===== config.mk =====
export PLATFORM = ihp-sg13g2
export DESIGN_NAME = instr_loader
export DESIGN_NICKNAME = d
export VERILOG_FILES = /design/src/rtl/instr_loader.sv
export SDC_FILE = /design/constraint.sdc
export NUM_CORES = 1
export LEC_CHECK = 0
export BUFFER_PORTS_ARGS = -buffer_cell sg13g2_buf_2
export CAP_MARGIN = 20
export CORE_MARGIN = 20
export CORE_UTILIZATION = 30
export DETAILED_ROUTE_END_ITERATION = 8
export SLEW_MARGIN = 40
export SYNTH_ARGS = -nofsm -noshare
export SYNTH_HDL_FRONTEND = slang
export SYNTH_SLANG_ARGS = --single-unit

===== constraint.sdc =====
create_clock -name clk -period 1.9 [get_ports clk]
set_input_delay 0.095 -clock clk [delete_from_list [all_inputs] [get_ports clk]]
set_output_delay 0.095 -clock clk [all_outputs]
set_load 0.02 [all_outputs]

===== src/rtl/instr_loader.sv =====
// instr_loader: buffers a host-written program, streams it into the CPU one word per clock, then pulses the CPU reset and releases it to RUN.
// Latency: start sampled at edge T -> words on Instruction T+1..T+n, cpu_Reset high RESET_CYCLES cycles, done at T+1+n+RESET_CYCLES.
// Backpressure: wr_ready low during LOAD/RESET and when the buffer is full; optional checksum port under LOADER_CHECKSUM_EN.
module instr_loader #(
  parameter int DEPTH        = 32,
  parameter int RESET_CYCLES = 1
) (
  input  logic                     clk,
  input  logic                     Reset_n,
  input  logic                     wr_valid,
  input  logic [31:0]              wr_data,
  output logic                     wr_ready,
  input  logic                     start,
  input  logic                     clear,
  output logic                     busy,
  output logic                     done,
  output logic [$clog2(DEPTH):0]   word_count,
  output logic                     LoadInstructions,
  output logic [31:0]              Instruction,
  output logic                     cpu_Reset
`ifdef LOADER_CHECKSUM_EN
  ,output logic [31:0]             checksum
`endif
);

  localparam int AW  = $clog2(DEPTH);
  localparam int CW  = AW + 1;
  localparam int RCW = $clog2(RESET_CYCLES + 1);

  localparam logic [CW-1:0]  DEPTH_C = CW'(DEPTH);
  localparam logic [CW-1:0]  ONE_C   = CW'(1);
  localparam logic [RCW-1:0] RC_C    = RCW'(RESET_CYCLES);
  localparam logic [RCW-1:0] ONE_R   = RCW'(1);
  localparam logic [AW-1:0]  ZERO_A  = '0;

  typedef enum logic [1:0] {S_IDLE, S_LOAD, S_RESET, S_RUN} state_t;

  state_t         state;
  logic [31:0]    mem [DEPTH];
  logic [CW-1:0]  n_words;
  logic [CW-1:0]  idx;
  logic [RCW-1:0] rst_cnt;

  logic           accept;
  logic [CW-1:0]  eff_count;
  logic [CW-1:0]  idx_nxt;

  // Write handshake and the word count a same-cycle start would see
  always_comb begin
    wr_ready  = ((state == S_IDLE) || (state == S_RUN)) && (word_count < DEPTH_C);
    accept    = wr_valid && wr_ready;
    eff_count = accept ? (word_count + ONE_C) : word_count;
    idx_nxt   = idx + ONE_C;
  end

  // Program buffer: append at word_count; clear wins over a same-cycle write
  always_ff @(posedge clk) begin
    if (accept && !clear) begin
      mem[word_count[AW-1:0]] <= wr_data;
    end
  end

  // Control FSM with registered CPU-facing outputs
  always_ff @(posedge clk or negedge Reset_n) begin
    if (!Reset_n) begin
      state            <= S_IDLE;
      word_count       <= '0;
      n_words          <= '0;
      idx              <= '0;
      rst_cnt          <= '0;
      busy             <= 1'b0;
      done             <= 1'b0;
      LoadInstructions <= 1'b0;
      Instruction      <= '0;
      cpu_Reset        <= 1'b1;
`ifdef LOADER_CHECKSUM_EN
      checksum         <= '0;
`endif
    end else begin
      done <= 1'b0;
      if (clear) begin
        state            <= S_IDLE;
        word_count       <= '0;
        idx              <= '0;
        rst_cnt          <= '0;
        busy             <= 1'b0;
        LoadInstructions <= 1'b0;
        Instruction      <= '0;
        cpu_Reset        <= 1'b1;
`ifdef LOADER_CHECKSUM_EN
        checksum         <= '0;
`endif
      end else begin
        case (state)
          S_IDLE, S_RUN: begin
            word_count <= eff_count;
            if (start && (eff_count != '0)) begin
              state            <= S_LOAD;
              n_words          <= eff_count;
              idx              <= '0;
              busy             <= 1'b1;
              LoadInstructions <= 1'b1;
              cpu_Reset        <= 1'b0;
              // With an empty buffer, word 0 is the write landing this very edge
              Instruction      <= (word_count == '0) ? wr_data : mem[ZERO_A];
`ifdef LOADER_CHECKSUM_EN
              checksum         <= '0;
`endif
            end
          end
          S_LOAD: begin
`ifdef LOADER_CHECKSUM_EN
            checksum <= checksum ^ Instruction;
`endif
            if (idx_nxt < n_words) begin
              idx         <= idx_nxt;
              Instruction <= mem[idx_nxt[AW-1:0]];
            end else begin
              state            <= S_RESET;
              LoadInstructions <= 1'b0;
              Instruction      <= '0;
              cpu_Reset        <= 1'b1;
              rst_cnt          <= ONE_R;
            end
          end
          S_RESET: begin
            if (rst_cnt == RC_C) begin
              state     <= S_RUN;
              cpu_Reset <= 1'b0;
              busy      <= 1'b0;
              done      <= 1'b1;
            end else begin
              rst_cnt <= rst_cnt + ONE_R;
            end
          end
          default: state <= S_IDLE;
        endcase
      end
    end
  end

endmodule


==> results of run 1 <==
==> cells in the final DEF, fill, tap and decap left out, drive strengths merged <==
cell and n:
mux2 1089, dfrbpq 1081, tiehi 1024, buf 899
mux4 256, nand2 171, o21ai 89, a21oi 74
nor2 44, nand3 39, a21o 37, and2 34
dlygate4sd3 34, a221oi 33, nand2b 33, inv 18
nor3 17, xnor2 9, a22oi 7, nor2b 7
or3 5, xor2 4, or2 4, nor4 4
antennanp 1, nand4 1, and3 1, or4 1
nand3b 1
==> per-layer routing <==
layer	up-vias	global-route usage	share of wire
Metal1	15800	-	-
Metal4	18	0.000661	0.012
Metal3	364	0.127	0.50
Metal5	-	0	0.00066
Metal2	14300	0.155	0.49
==> how the worst max path moves through the flow <==
stage / slack [ns] / start / to
2_1_floorplan: 0.34 / word_count[4]$_DFFE_PN0P_ / Instruction[13]$_DFFE_PN0P_
3_3_place_gp: 0.002 / idx[1]$_DFFE_PN0P_ / Instruction[4]$_DFFE_PN0P_
3_5_place_dp: -0.03 / idx[1]$_DFFE_PN0P_ / Instruction[4]$_DFFE_PN0P_
4_1_cts: -0.005 / word_count[5]$_DFFE_PN0P_ / mem[21][19]$_DFFE_PP_
5_1_grt: -0.04 / state[0]$_DFFE_PN0P_ / mem[21][19]$_DFFE_PP_
6_report: 0.04 / state[0]$_DFFE_PN0P_ / mem[13][24]$_DFFE_PP_
==> logic make-up after synthesis <==
group,after synthesis
muxes,1345
DFF,1081
buffers and inverters,430
and+or+nand+nor,362
AOI/OAI and AO/OA,240
xor gates and xnor gates,13
other,1
==> final cells by class <==
cell class                 count  area [µm²]  area share
clock inverter                 1        5.44   0.0000486
clock buffer                 194        8800      0.0785
timing repair buffer         739        7550      0.0674
tie                         1024        7430      0.0663
inverter                      17        92.5    0.000826
antenna                        1        5.44   0.0000486
sequential                  1081       53000       0.473
multi-input combinational   1960       35200       0.314
==> synthesized netlist by cell type, types with 13 or more instances <==
| master | instances |
|---|---|
| nor3_1 | 15 |
| a221oi_1 | 33 |
| nand2b_1 | 32 |
| mux2_1 | 1089 |
| a21oi_1 | 73 |
| mux4_1 | 256 |
| nor2_1 | 42 |
| buf_1 | 202 |
| and2_1 | 34 |
| nand2_1 | 169 |
| a21o_1 | 36 |
| buf_8 | 13 |
| dfrbpq_1 | 1081 |
| nand3_1 | 39 |
| buf_4 | 92 |
| buf_2 | 104 |
| o21ai_1 | 89 |
| inv_1 | 17 |
==> state kept, by name, indices dropped and copies added, names as in the netlist, 2 cells and up <==
signal and count:
Instruction 32, mem 1024, state 2, n_words 6, word_count 6, idx 6
==> critical path, cell delays in order, from the launching register on <==
cell and delay, ns:
dfrbpq_1 0.22, xor2_1 0.15, nand2b_2 0.21, nor2_2 0.12, nand3_1 0.21, buf_1 0.12
nor2_1 0.13, buf_8 0.15, buf_1 0.22, mux2_1 0.21
==> per-stage QoR <==
| stage | hold slack, ns | std cells |
|---|---|---|
| global placement | 0.280 | 4778 |
| floorplan | 0.192 | 4495 |
| CTS | 0.0457 | 5007 |
| detailed placement | 0.302 | 4778 |
| global route | 0.0368 | 5016 |
| finish | 0.118 | 5017 |
==> power by group <==
group	total, mW	switching (mW)	internal [mW]
registers	34.3	0.889	33.4
clock network	22.1	7.26	14.9
logic	5.69	2.78	2.91
==> repair_timing <==
item | 4_1_cts | 5_1_grt
hold endpoints to repair | 162 | 0
cloned | 0 | 0
endpoints found under the setup margin | 3 | 430
hold buffers | 34 | 0
pin swaps | 0 | 5
resized for setup | 1 | 11
setup buffers | 0 | 9
==> summary.txt, run 1 <==
Outcome
  • Failing checks: fanout limit
  • Status: finished with violations

Timing
  • Setup TNS: 0 ns
  • Max Freq: 0.538 GHz
  • Max-fanout violation count: 1
  • Worst Tran Pin Value: 0.423 ns
  • Final Hold Vio Count: 0
  • Relative slew slack: 0.831
  • Slew Viols, Final: 0
  • Tmin final: 1.86 ns
  • Final setup margin: 0.0406 ns
  • Final setup viols: 0
  • Setup Skew: 0.0308 ns
  • Period utilization: 0.979

Synth
  • Post-Syn Instances: 3472
  • Ys Warns: 1
  • Post-Syn Area: 92400 µm²
  • Complex-gate fraction of the synthesized area: 0.0272
  • Seq cells post-synth: ~1100
  • Main combinational cell family by area after synthesis: multiplexers
  • Synth Flop Type: dfrbpq_1
  • Synth cell types: 39
  • Synthesized area per cell: approximately 27 µm²
  • Simple-Gate Fraction of Synth Area: 0.0324
  • Synth top area cells: dfrbpq_1 (57%), mux2_1 (21%), mux4_1 (11%)
  • Xor and xnor area share after synthesis: 0.00204
  • Synth top area share: 0.573
  • Sequential share of the synthesized area: 0.573
  • Proportion of synthesized area in mux cells: 0.319
  • Area leader, netlist: dfrbpq_1

Worst setup path
  • Setup crit start kind: flip-flop
  • Worst r2r dst: mem[13][24]$_DFFE_PP_
  • Reg2reg start: state[0]$_DFFE_PN0P_
  • Worst Reg-to-Reg Cells: 9
  • Crit path max fanout: 6
  • Crit path arrival time: 2.16 ns
  • Crit end category: flip-flop
  • Crit Path Category: flip-flop to flip-flop
  • Req. time, crit path: 2.20 ns
  • R2R setup slack: 0.04 ns

Place
  • PortBufs: 79
  • DP Wirelength: 148000 µm
  • Placed Area: ~100000 µm²
  • Gpl congestion: a little under 0.5
  • Dpl ws: -0.0347 ns

Layout
  • Fill cell count: 18300
  • Share of cells above drive strength 1: 0.109
  • Post-route cell area: 112000 µm²
  • Area growth from synthesis to layout: 21.3%
  • Fin nets: 5045
  • Post-layout util: 0.366

Drt
  • # DRC: 0
  • WL/cell: 39.0 µm
  • DR WL Metal4: ~2400 µm
  • WL Metal3: 96800 µm
  • DRT iter0 DRCs: 1258
  • Metal2 wire length: 96100 µm
  • WL final: 195000 µm
  • Post-DRT Antenna Nets: 0
  • Via count: about 31000
  • Vias per inst: between 6 and 7
  • DRT Pass-1 Iters: 4

Global routing
  • Initial antenna violation count: 4
  • Largest net degree at the start of global routing: 17
  • GR Util All Layers: 0.0701
  • First-pass GRT wire length: approximately 280000 µm
  • Vias in the first global route: 33800
  • GRT overflow: 0

Power and ir drop
  • Maximum vdd drop: 0.0114 V
  • Power Total: 62.1 mW
  • Leakage: 12900 nW
  • PwrDens: 554 nW/µm²

Run
  • Max-cap violations: 0

Floorplan
  • CORE AREA: 306000 µm²
  • Row cnt: 146
  • Num tapcells: 0
  • IO Count: 80
  • Area of the die: 354000 µm²
  • Die span in y: 595 µm
  • Initial core utilization: 0.302
  • Die Wd: roughly 600 µm

Hold path
  • WHS Path Cells: 3
  • Min-delay src: wr_data[6]
  • Min-delay worst type: input pin to flip-flop
  • Hold path endpoint: mem[16][6]$_DFFE_PP_

Clocking
  • CTS buffer count: 185
  • Deepest clock path buffer count: 4
  • CTS clock-pin slew for the worst setup and hold paths: 0.03 ns
  • Htree depth: 5
  • CTS tree: built
  • Clock root buffer: buf_16
  • Clk sinks: between 1000 and 1500
  • Clock latency on the worst-skew pair: 0.43 ns
Power figures use the tool's default switching activity.
==> run 2: changes to the inputs <==
--- a/config.mk
+++ b/config.mk
@@ -7,6 +7,7 @@
 export LEC_CHECK = 0
 export BUFFER_PORTS_ARGS = -buffer_cell sg13g2_buf_2
 export CAP_MARGIN = 20
+export CORE_ASPECT_RATIO = 0.75
 export CORE_MARGIN = 20
 export CORE_UTILIZATION = 30
 export DETAILED_ROUTE_END_ITERATION = 8
==> summary.txt, run 2 (synthesis results as in run 1) <==
Global routing
  • GR Util All Layers: 0.0719
  • GRT overflow: 0
  • Largest net degree at the start of global routing: 17
  • Vias in the first global route: about 34000
  • Initial antenna violation count: 4
  • First-pass GRT wire length: 289000 µm

Worst setup path
  • Crit path max fanout: 7
  • Req. time, crit path: ~2.2 ns
  • Crit path arrival time: between 2 and 2.5 ns
  • CP cell instances: buf_2 > buf_1 > buf_1 > mux4_1 > mux2_1 > o21ai_1 > a221oi_1 > a21o_1
  • Slowest-stage cell, CP: mux4_1
  • Crit end category: flip-flop
  • Most used cell, CP: buf_1
  • Max incr delay on CP: about 0.3 ns
  • Setup crit start kind: flip-flop
  • Crit Path Category: flip-flop to flip-flop

Power and ir drop
  • Power Total: 62.3 mW
  • Leakage: around 13000 nW
  • PwrDens: 555 nW/µm²
  • Maximum vdd drop: 0.0128 V

Layout
  • Post-route cell area: 112000 µm²
  • Most common cell after layout, fill and taps aside: mux2_1
  • Most frequent cells in the layout: mux2_1 (1089), dfrbpq_1 (1081), tiehi (1024)
  • Share of cells above drive strength 1: 0.116
  • ANT cells: 0
  • Area growth from synthesis to layout: 21.5%
  • Final Non-Filler Cells: 4997
  • Post-layout util: 0.368
  • Fin nets: 5026
  • Max reg flops: slightly above 1000

Floorplan
  • Num tapcells: 0
  • Die Wd: 681 µm
  • CORE AREA: 305000 µm²
  • Die span in y: 521 µm
  • Area of the die: 354000 µm²
  • IO Count: 80
  • Row cnt: between 100 and 150
  • Initial core utilization: 0.303

Clocking
  • Clk sinks: 1081
  • Deepest clock path buffer count: 4
  • Clock latency on the worst-skew pair: 0.43 ns
  • CTS tree: built
  • Htree depth: 5
  • CTS clock-pin slew for the worst setup and hold paths: around 0.030 ns
  • CTS buffer count: between 150 and 200
  • Clock root buffer: buf_16

Run
  • Max-cap violations: 0

Place
  • Placed Area: 103000 µm²
  • Dpl ws: 0.0114 ns
  • DP Wirelength: 153000 µm
  • Gpl congestion: 0.489
  • DP Cell Count: 4762
  • PortBufs: 79

Outcome
  • Failing checks: fanout limit
  • Status: finished with violations

Timing
  • Worst Tran Pin Value: 0.425 ns
  • Hold slack final: 0.232 ns
  • Max Freq: approximately 0.55 GHz
  • Setup TNS: 0 ns
  • Tmin final: 1.82 ns
  • Setup Skew: ~0.023 ns
  • Final setup viols: 0
  • Final setup margin: 0.0801 ns
  • Final Hold Vio Count: 0
  • Period utilization: 0.958
  • Slew Viols, Final: 0
  • Max-fanout violation count: 1
  • Relative slew slack: 0.830

Drt
  • DRT iter0 DRCs: 1124
  • WL final: 202000 µm
  • Post-DRT Antenna Nets: 0
  • Vias per inst: 6.09
  • Via count: between 30000 and 40000
  • DRT Pass-1 Iters: 4
  • # DRC: 0
  • WL/cell: 40.4 µm

Hold path
  • Min-delay worst type: input pin to async pin
## run 2: power breakdown
part           switching [mW]  internal [mW]  total [mW]
combinational            2.92           2.93        5.84
sequential              0.817           33.4        34.2
clock                    7.35           14.9        22.2
## run 2: worst max-delay path: cells and delay by family (launching register included)
| family | cells | cell delay (ns) |
|---|---|---|
| AOI/OAI and AO/OA | 3 | 0.38 |
| buffers and inverters | 3 | 0.63 |
| DFF | 1 | 0.26 |
| muxes | 2 | 0.43 |
## run 2: timing repair
item,in CTS,in global routing
hold buffers,35,0
resized for setup,4,27
setup endpoints to repair,8,277
setup buffers,0,5
pin swaps,0,5
endpoints found under the hold margin,275,0
## run 2: final cells by class
class | count | area (µm²)
repair buffers | 720 | 7750
inverters | 17 | 92.5
flip-flops and latches | 1081 | 53000
multi-input cells | 1960 | 35300
fillers | 18100 | 193000
clock buffers | 194 | 8800
tie cells | 1024 | 7430
clock inverters | 1 | 5.44
## run 2: layer usage
| metal | share of wire | up-vias | GRT usage | routed length [µm] |
|---|---|---|---|---|
| Metal2 | 0.44 | 14400 | 0.141 | 89400 |
| Metal4 | 0.012 | 8 | 0.00125 | 2420 |
| Metal3 | 0.54 | 294 | 0.144 | 110000 |
| Metal1 | - | 15800 | - | - |
| Metal5 | 0.0015 | - | 0.000387 | 302 |
## run 2: final timing paths
check	slack, ns	from	depth (start not counted)	endpoint
min in group clk	0.28	wr_data[18]	3	mem[0][18]$_DFFE_PP_
hold reg to reg	0.30	n_words[3]$_DFFE_PN0P_	2	n_words[3]$_DFFE_PN0P_
hold / removal	0.23	Reset_n	2	idx[0]$_DFFE_PN0P_
setup reg to reg	0.08	idx[0]$_DFFE_PN0P_	8	Instruction[30]$_DFFE_PN0P_
max in group asynchronous	1.31	Reset_n	3	rst_cnt$_DFFE_PN0P_
setup / recovery	0.08	idx[0]$_DFFE_PN0P_	8	Instruction[30]$_DFFE_PN0P_
==> run 3: changes to the inputs <==
==> constraint.sdc (replaced) <==
create_clock -name clk -period 1.8 [get_ports clk]
set_input_delay 0.09 -clock clk [delete_from_list [all_inputs] [get_ports clk]]
set_output_delay 0.09 -clock clk [all_outputs]
set_load 0.02 [all_outputs]
==> summary.txt, run 3 (synthesis results as in run 1) <==
Floorplan
  • Initial core utilization: 0.303
  • Die Wd: 681 µm
  • Area of the die: 354000 µm²
  • IO Count: 80
  • Row cnt: 126
  • Die span in y: 521 µm
  • CORE AREA: 305000 µm²
  • Num tapcells: 0

Layout
  • ANT cells: 0
  • Area growth from synthesis to layout: 22.5%
  • Post-layout util: 0.371
  • Max reg flops: between 1000 and 1500
  • Most common cell after layout, fill and taps aside: mux2_1
  • Post-route cell area: 113000 µm²
  • Most frequent cells in the layout: mux2_1 (1088), dfrbpq_1 (1079), tiehi (1024)
  • Fin nets: just over 5000
  • Share of cells above drive strength 1: 0.122

Global routing
  • Initial antenna violation count: 5
  • GR Util All Layers: 0.0728
  • Largest net degree at the start of global routing: 17
  • Vias in the first global route: 33800
  • First-pass GRT wire length: about 290000 µm
  • GRT overflow: 0

Hold path
  • Min-delay worst type: input pin to flip-flop

Worst setup path
  • Crit path max fanout: 6
  • Max incr delay on CP: between 0.3 and 0.4 ns
  • Crit Path Category: flip-flop to flip-flop
  • Critical Path End: state[0]$_DFFE_PN0P_
  • Crit path arrival time: 2.02 ns
  • Worst r2r dst: state[0]$_DFFE_PN0P_
  • Setup crit start kind: flip-flop
  • Setup crit start: idx[2]$_DFFE_PN0P_
  • Slowest-stage cell, CP: o21ai_1
  • Req. time, crit path: 2.07 ns
  • Reg2reg start: idx[2]$_DFFE_PN0P_
  • Worst Reg-to-Reg Cells: 9
  • Crit end category: flip-flop
  • R2R setup slack: slightly above 0.05 ns
  • Most used cell, CP: o21ai_1
  • CP cell instances: buf_1 > nor2b_1 > o21ai_1 > a221oi_1 > buf_1 > nor4_1 > o21ai_1 > o21ai_1 > a221oi_1

Power and ir drop
  • Clock network fraction of total power: 0.357
  • Switching Fraction: 0.179
  • Maximum vdd drop: ~0.019 V
  • Internal power: ~54 mW
  • Leakage: 12800 nW
  • Combinational share of power: 0.095
  • Psw: 11.8 mW
  • Sequential power share: 0.548
  • PwrDens: 582 nW/µm²

Drt
  • DRT Pass-1 Iters: 5
  • Post-DRT Antenna Nets: 0
  • Vias per inst: between 6 and 7
  • # DRC: 0
  • Via count: 30600
  • WL final: 204000 µm
  • DRT iter0 DRCs: 1101
  • WL/cell: ~41 µm

Timing
  • Setup Skew: roughly 0.017 ns
  • Setup TNS: 0 ns
  • Tmin final: 1.75 ns
  • Final setup viols: 0
  • Hold slack final: 0.262 ns
  • Max Freq: 0.572 GHz
  • Relative slew slack: 0.799
  • Period utilization: 0.971
  • Worst Tran Pin Value: 0.503 ns
  • Final Hold Vio Count: 0
  • RSZ-0062 raised after global routing: true
  • Max-fanout violation count: 1
  • Slew Viols, Final: 0

Place
  • DP Wirelength: 155000 µm
  • PortBufs: 79
  • Gpl congestion: 0.488
  • Placed Area: 104000 µm²

Clocking
  • Deepest clock path buffer count: 4
  • CTS buffer count: approximately 190
  • Clk sinks: 1081
  • Clock latency on the worst-skew pair: 0.43 ns
  • CTS tree: built
  • CTS clock-pin slew for the worst setup and hold paths: 0.03 ns
  • Clock root buffer: buf_16
  • Htree depth: 5

Outcome
  • Failing checks: fanout limit
  • Status: finished with violations

Run
  • Max-cap violations: 0
## run 3: cell count changes in the layout (fill, tap and decap cells not counted), sizes merged
cell,before,now
buf,879,910
dlygate4sd3,35,36
## run 3: metrics by stage
step / std cells / setup slack [ns] / total power [mW]
floorplan: 4495 / 0.236 / 40.3
global placement: 4791 / 0.0154 / 42.3
detailed placement: 4791 / 0.0127 / 42.5
CTS: 5022 / -0.0192 / 65.9
global route: 5029 / -0.0268 / 67.5
finish: 5029 / 0.0514 / 65.9
## run 3: worst min path at each step
stage | endpoint | startpoint | slack, ns | cells after the start
CTS | mem[1][16]$_DFFE_PP_ | wr_data[16] | 0.15 | 3
floorplan | Instruction[0]$_DFFE_PN0P_ | Reset_n | 0.19 | 0
global placement | n_words[3]$_DFFE_PN0P_ | n_words[3]$_DFFE_PN0P_ | 0.28 | 2
detailed placement | n_words[3]$_DFFE_PN0P_ | n_words[3]$_DFFE_PN0P_ | 0.29 | 2
global route | mem[12][25]$_DFFE_PP_ | wr_data[25] | 0.17 | 3
finish | mem[12][25]$_DFFE_PP_ | wr_data[25] | 0.26 | 3
## run 3: area by class of cell
cell class / count / area (µm²)
inverter: 17 / 94.3
multi-input combinational: 1960 / 35300
clock buffer: 194 / 8800
fill: 18000 / 192000
timing repair buffer: 752 / 8680
tie: 1024 / 7430
clock inverter: 1 / 5.44
sequential: 1081 / 53000
## run 3: worst max-delay path: cells and delay by family, from the launching register on
kind | cells | cell delay (ns)
DFF | 1 | 0.21
buffers and inverters | 2 | 0.26
AOI/OAI and AO/OA | 5 | 0.98
and+or+nand+nor | 2 | 0.15
## run 3: layer usage
layer	up-vias	track usage	wire (µm)
Metal1	15800	-	-
Metal2	14500	0.145	91300
Metal3	315	0.145	111000
Metal4	3	0.000265	2260
Metal5	-	0	35
## run 3: power groups by stage
stage                     sequential [mW]  combinational [mW]  clock, mW
after floorplan                      36.1                4.23          0
after global placement               36.3                6.00          0
after detailed placement             36.4                6.08          0
after CTS                            36.1                6.18       23.6
after global routing                 36.3                6.76       24.5
final                                36.1                6.27       23.5
## run 3: timing repair
item / in CTS / in global routing
hold buffers: 36 / 0
pin swaps: 0 / 6
endpoints found under the hold margin: 229 / 0
setup endpoints to repair: 30 / 282
gates resized for setup: 4 / 32
setup buffers: 0 / 7
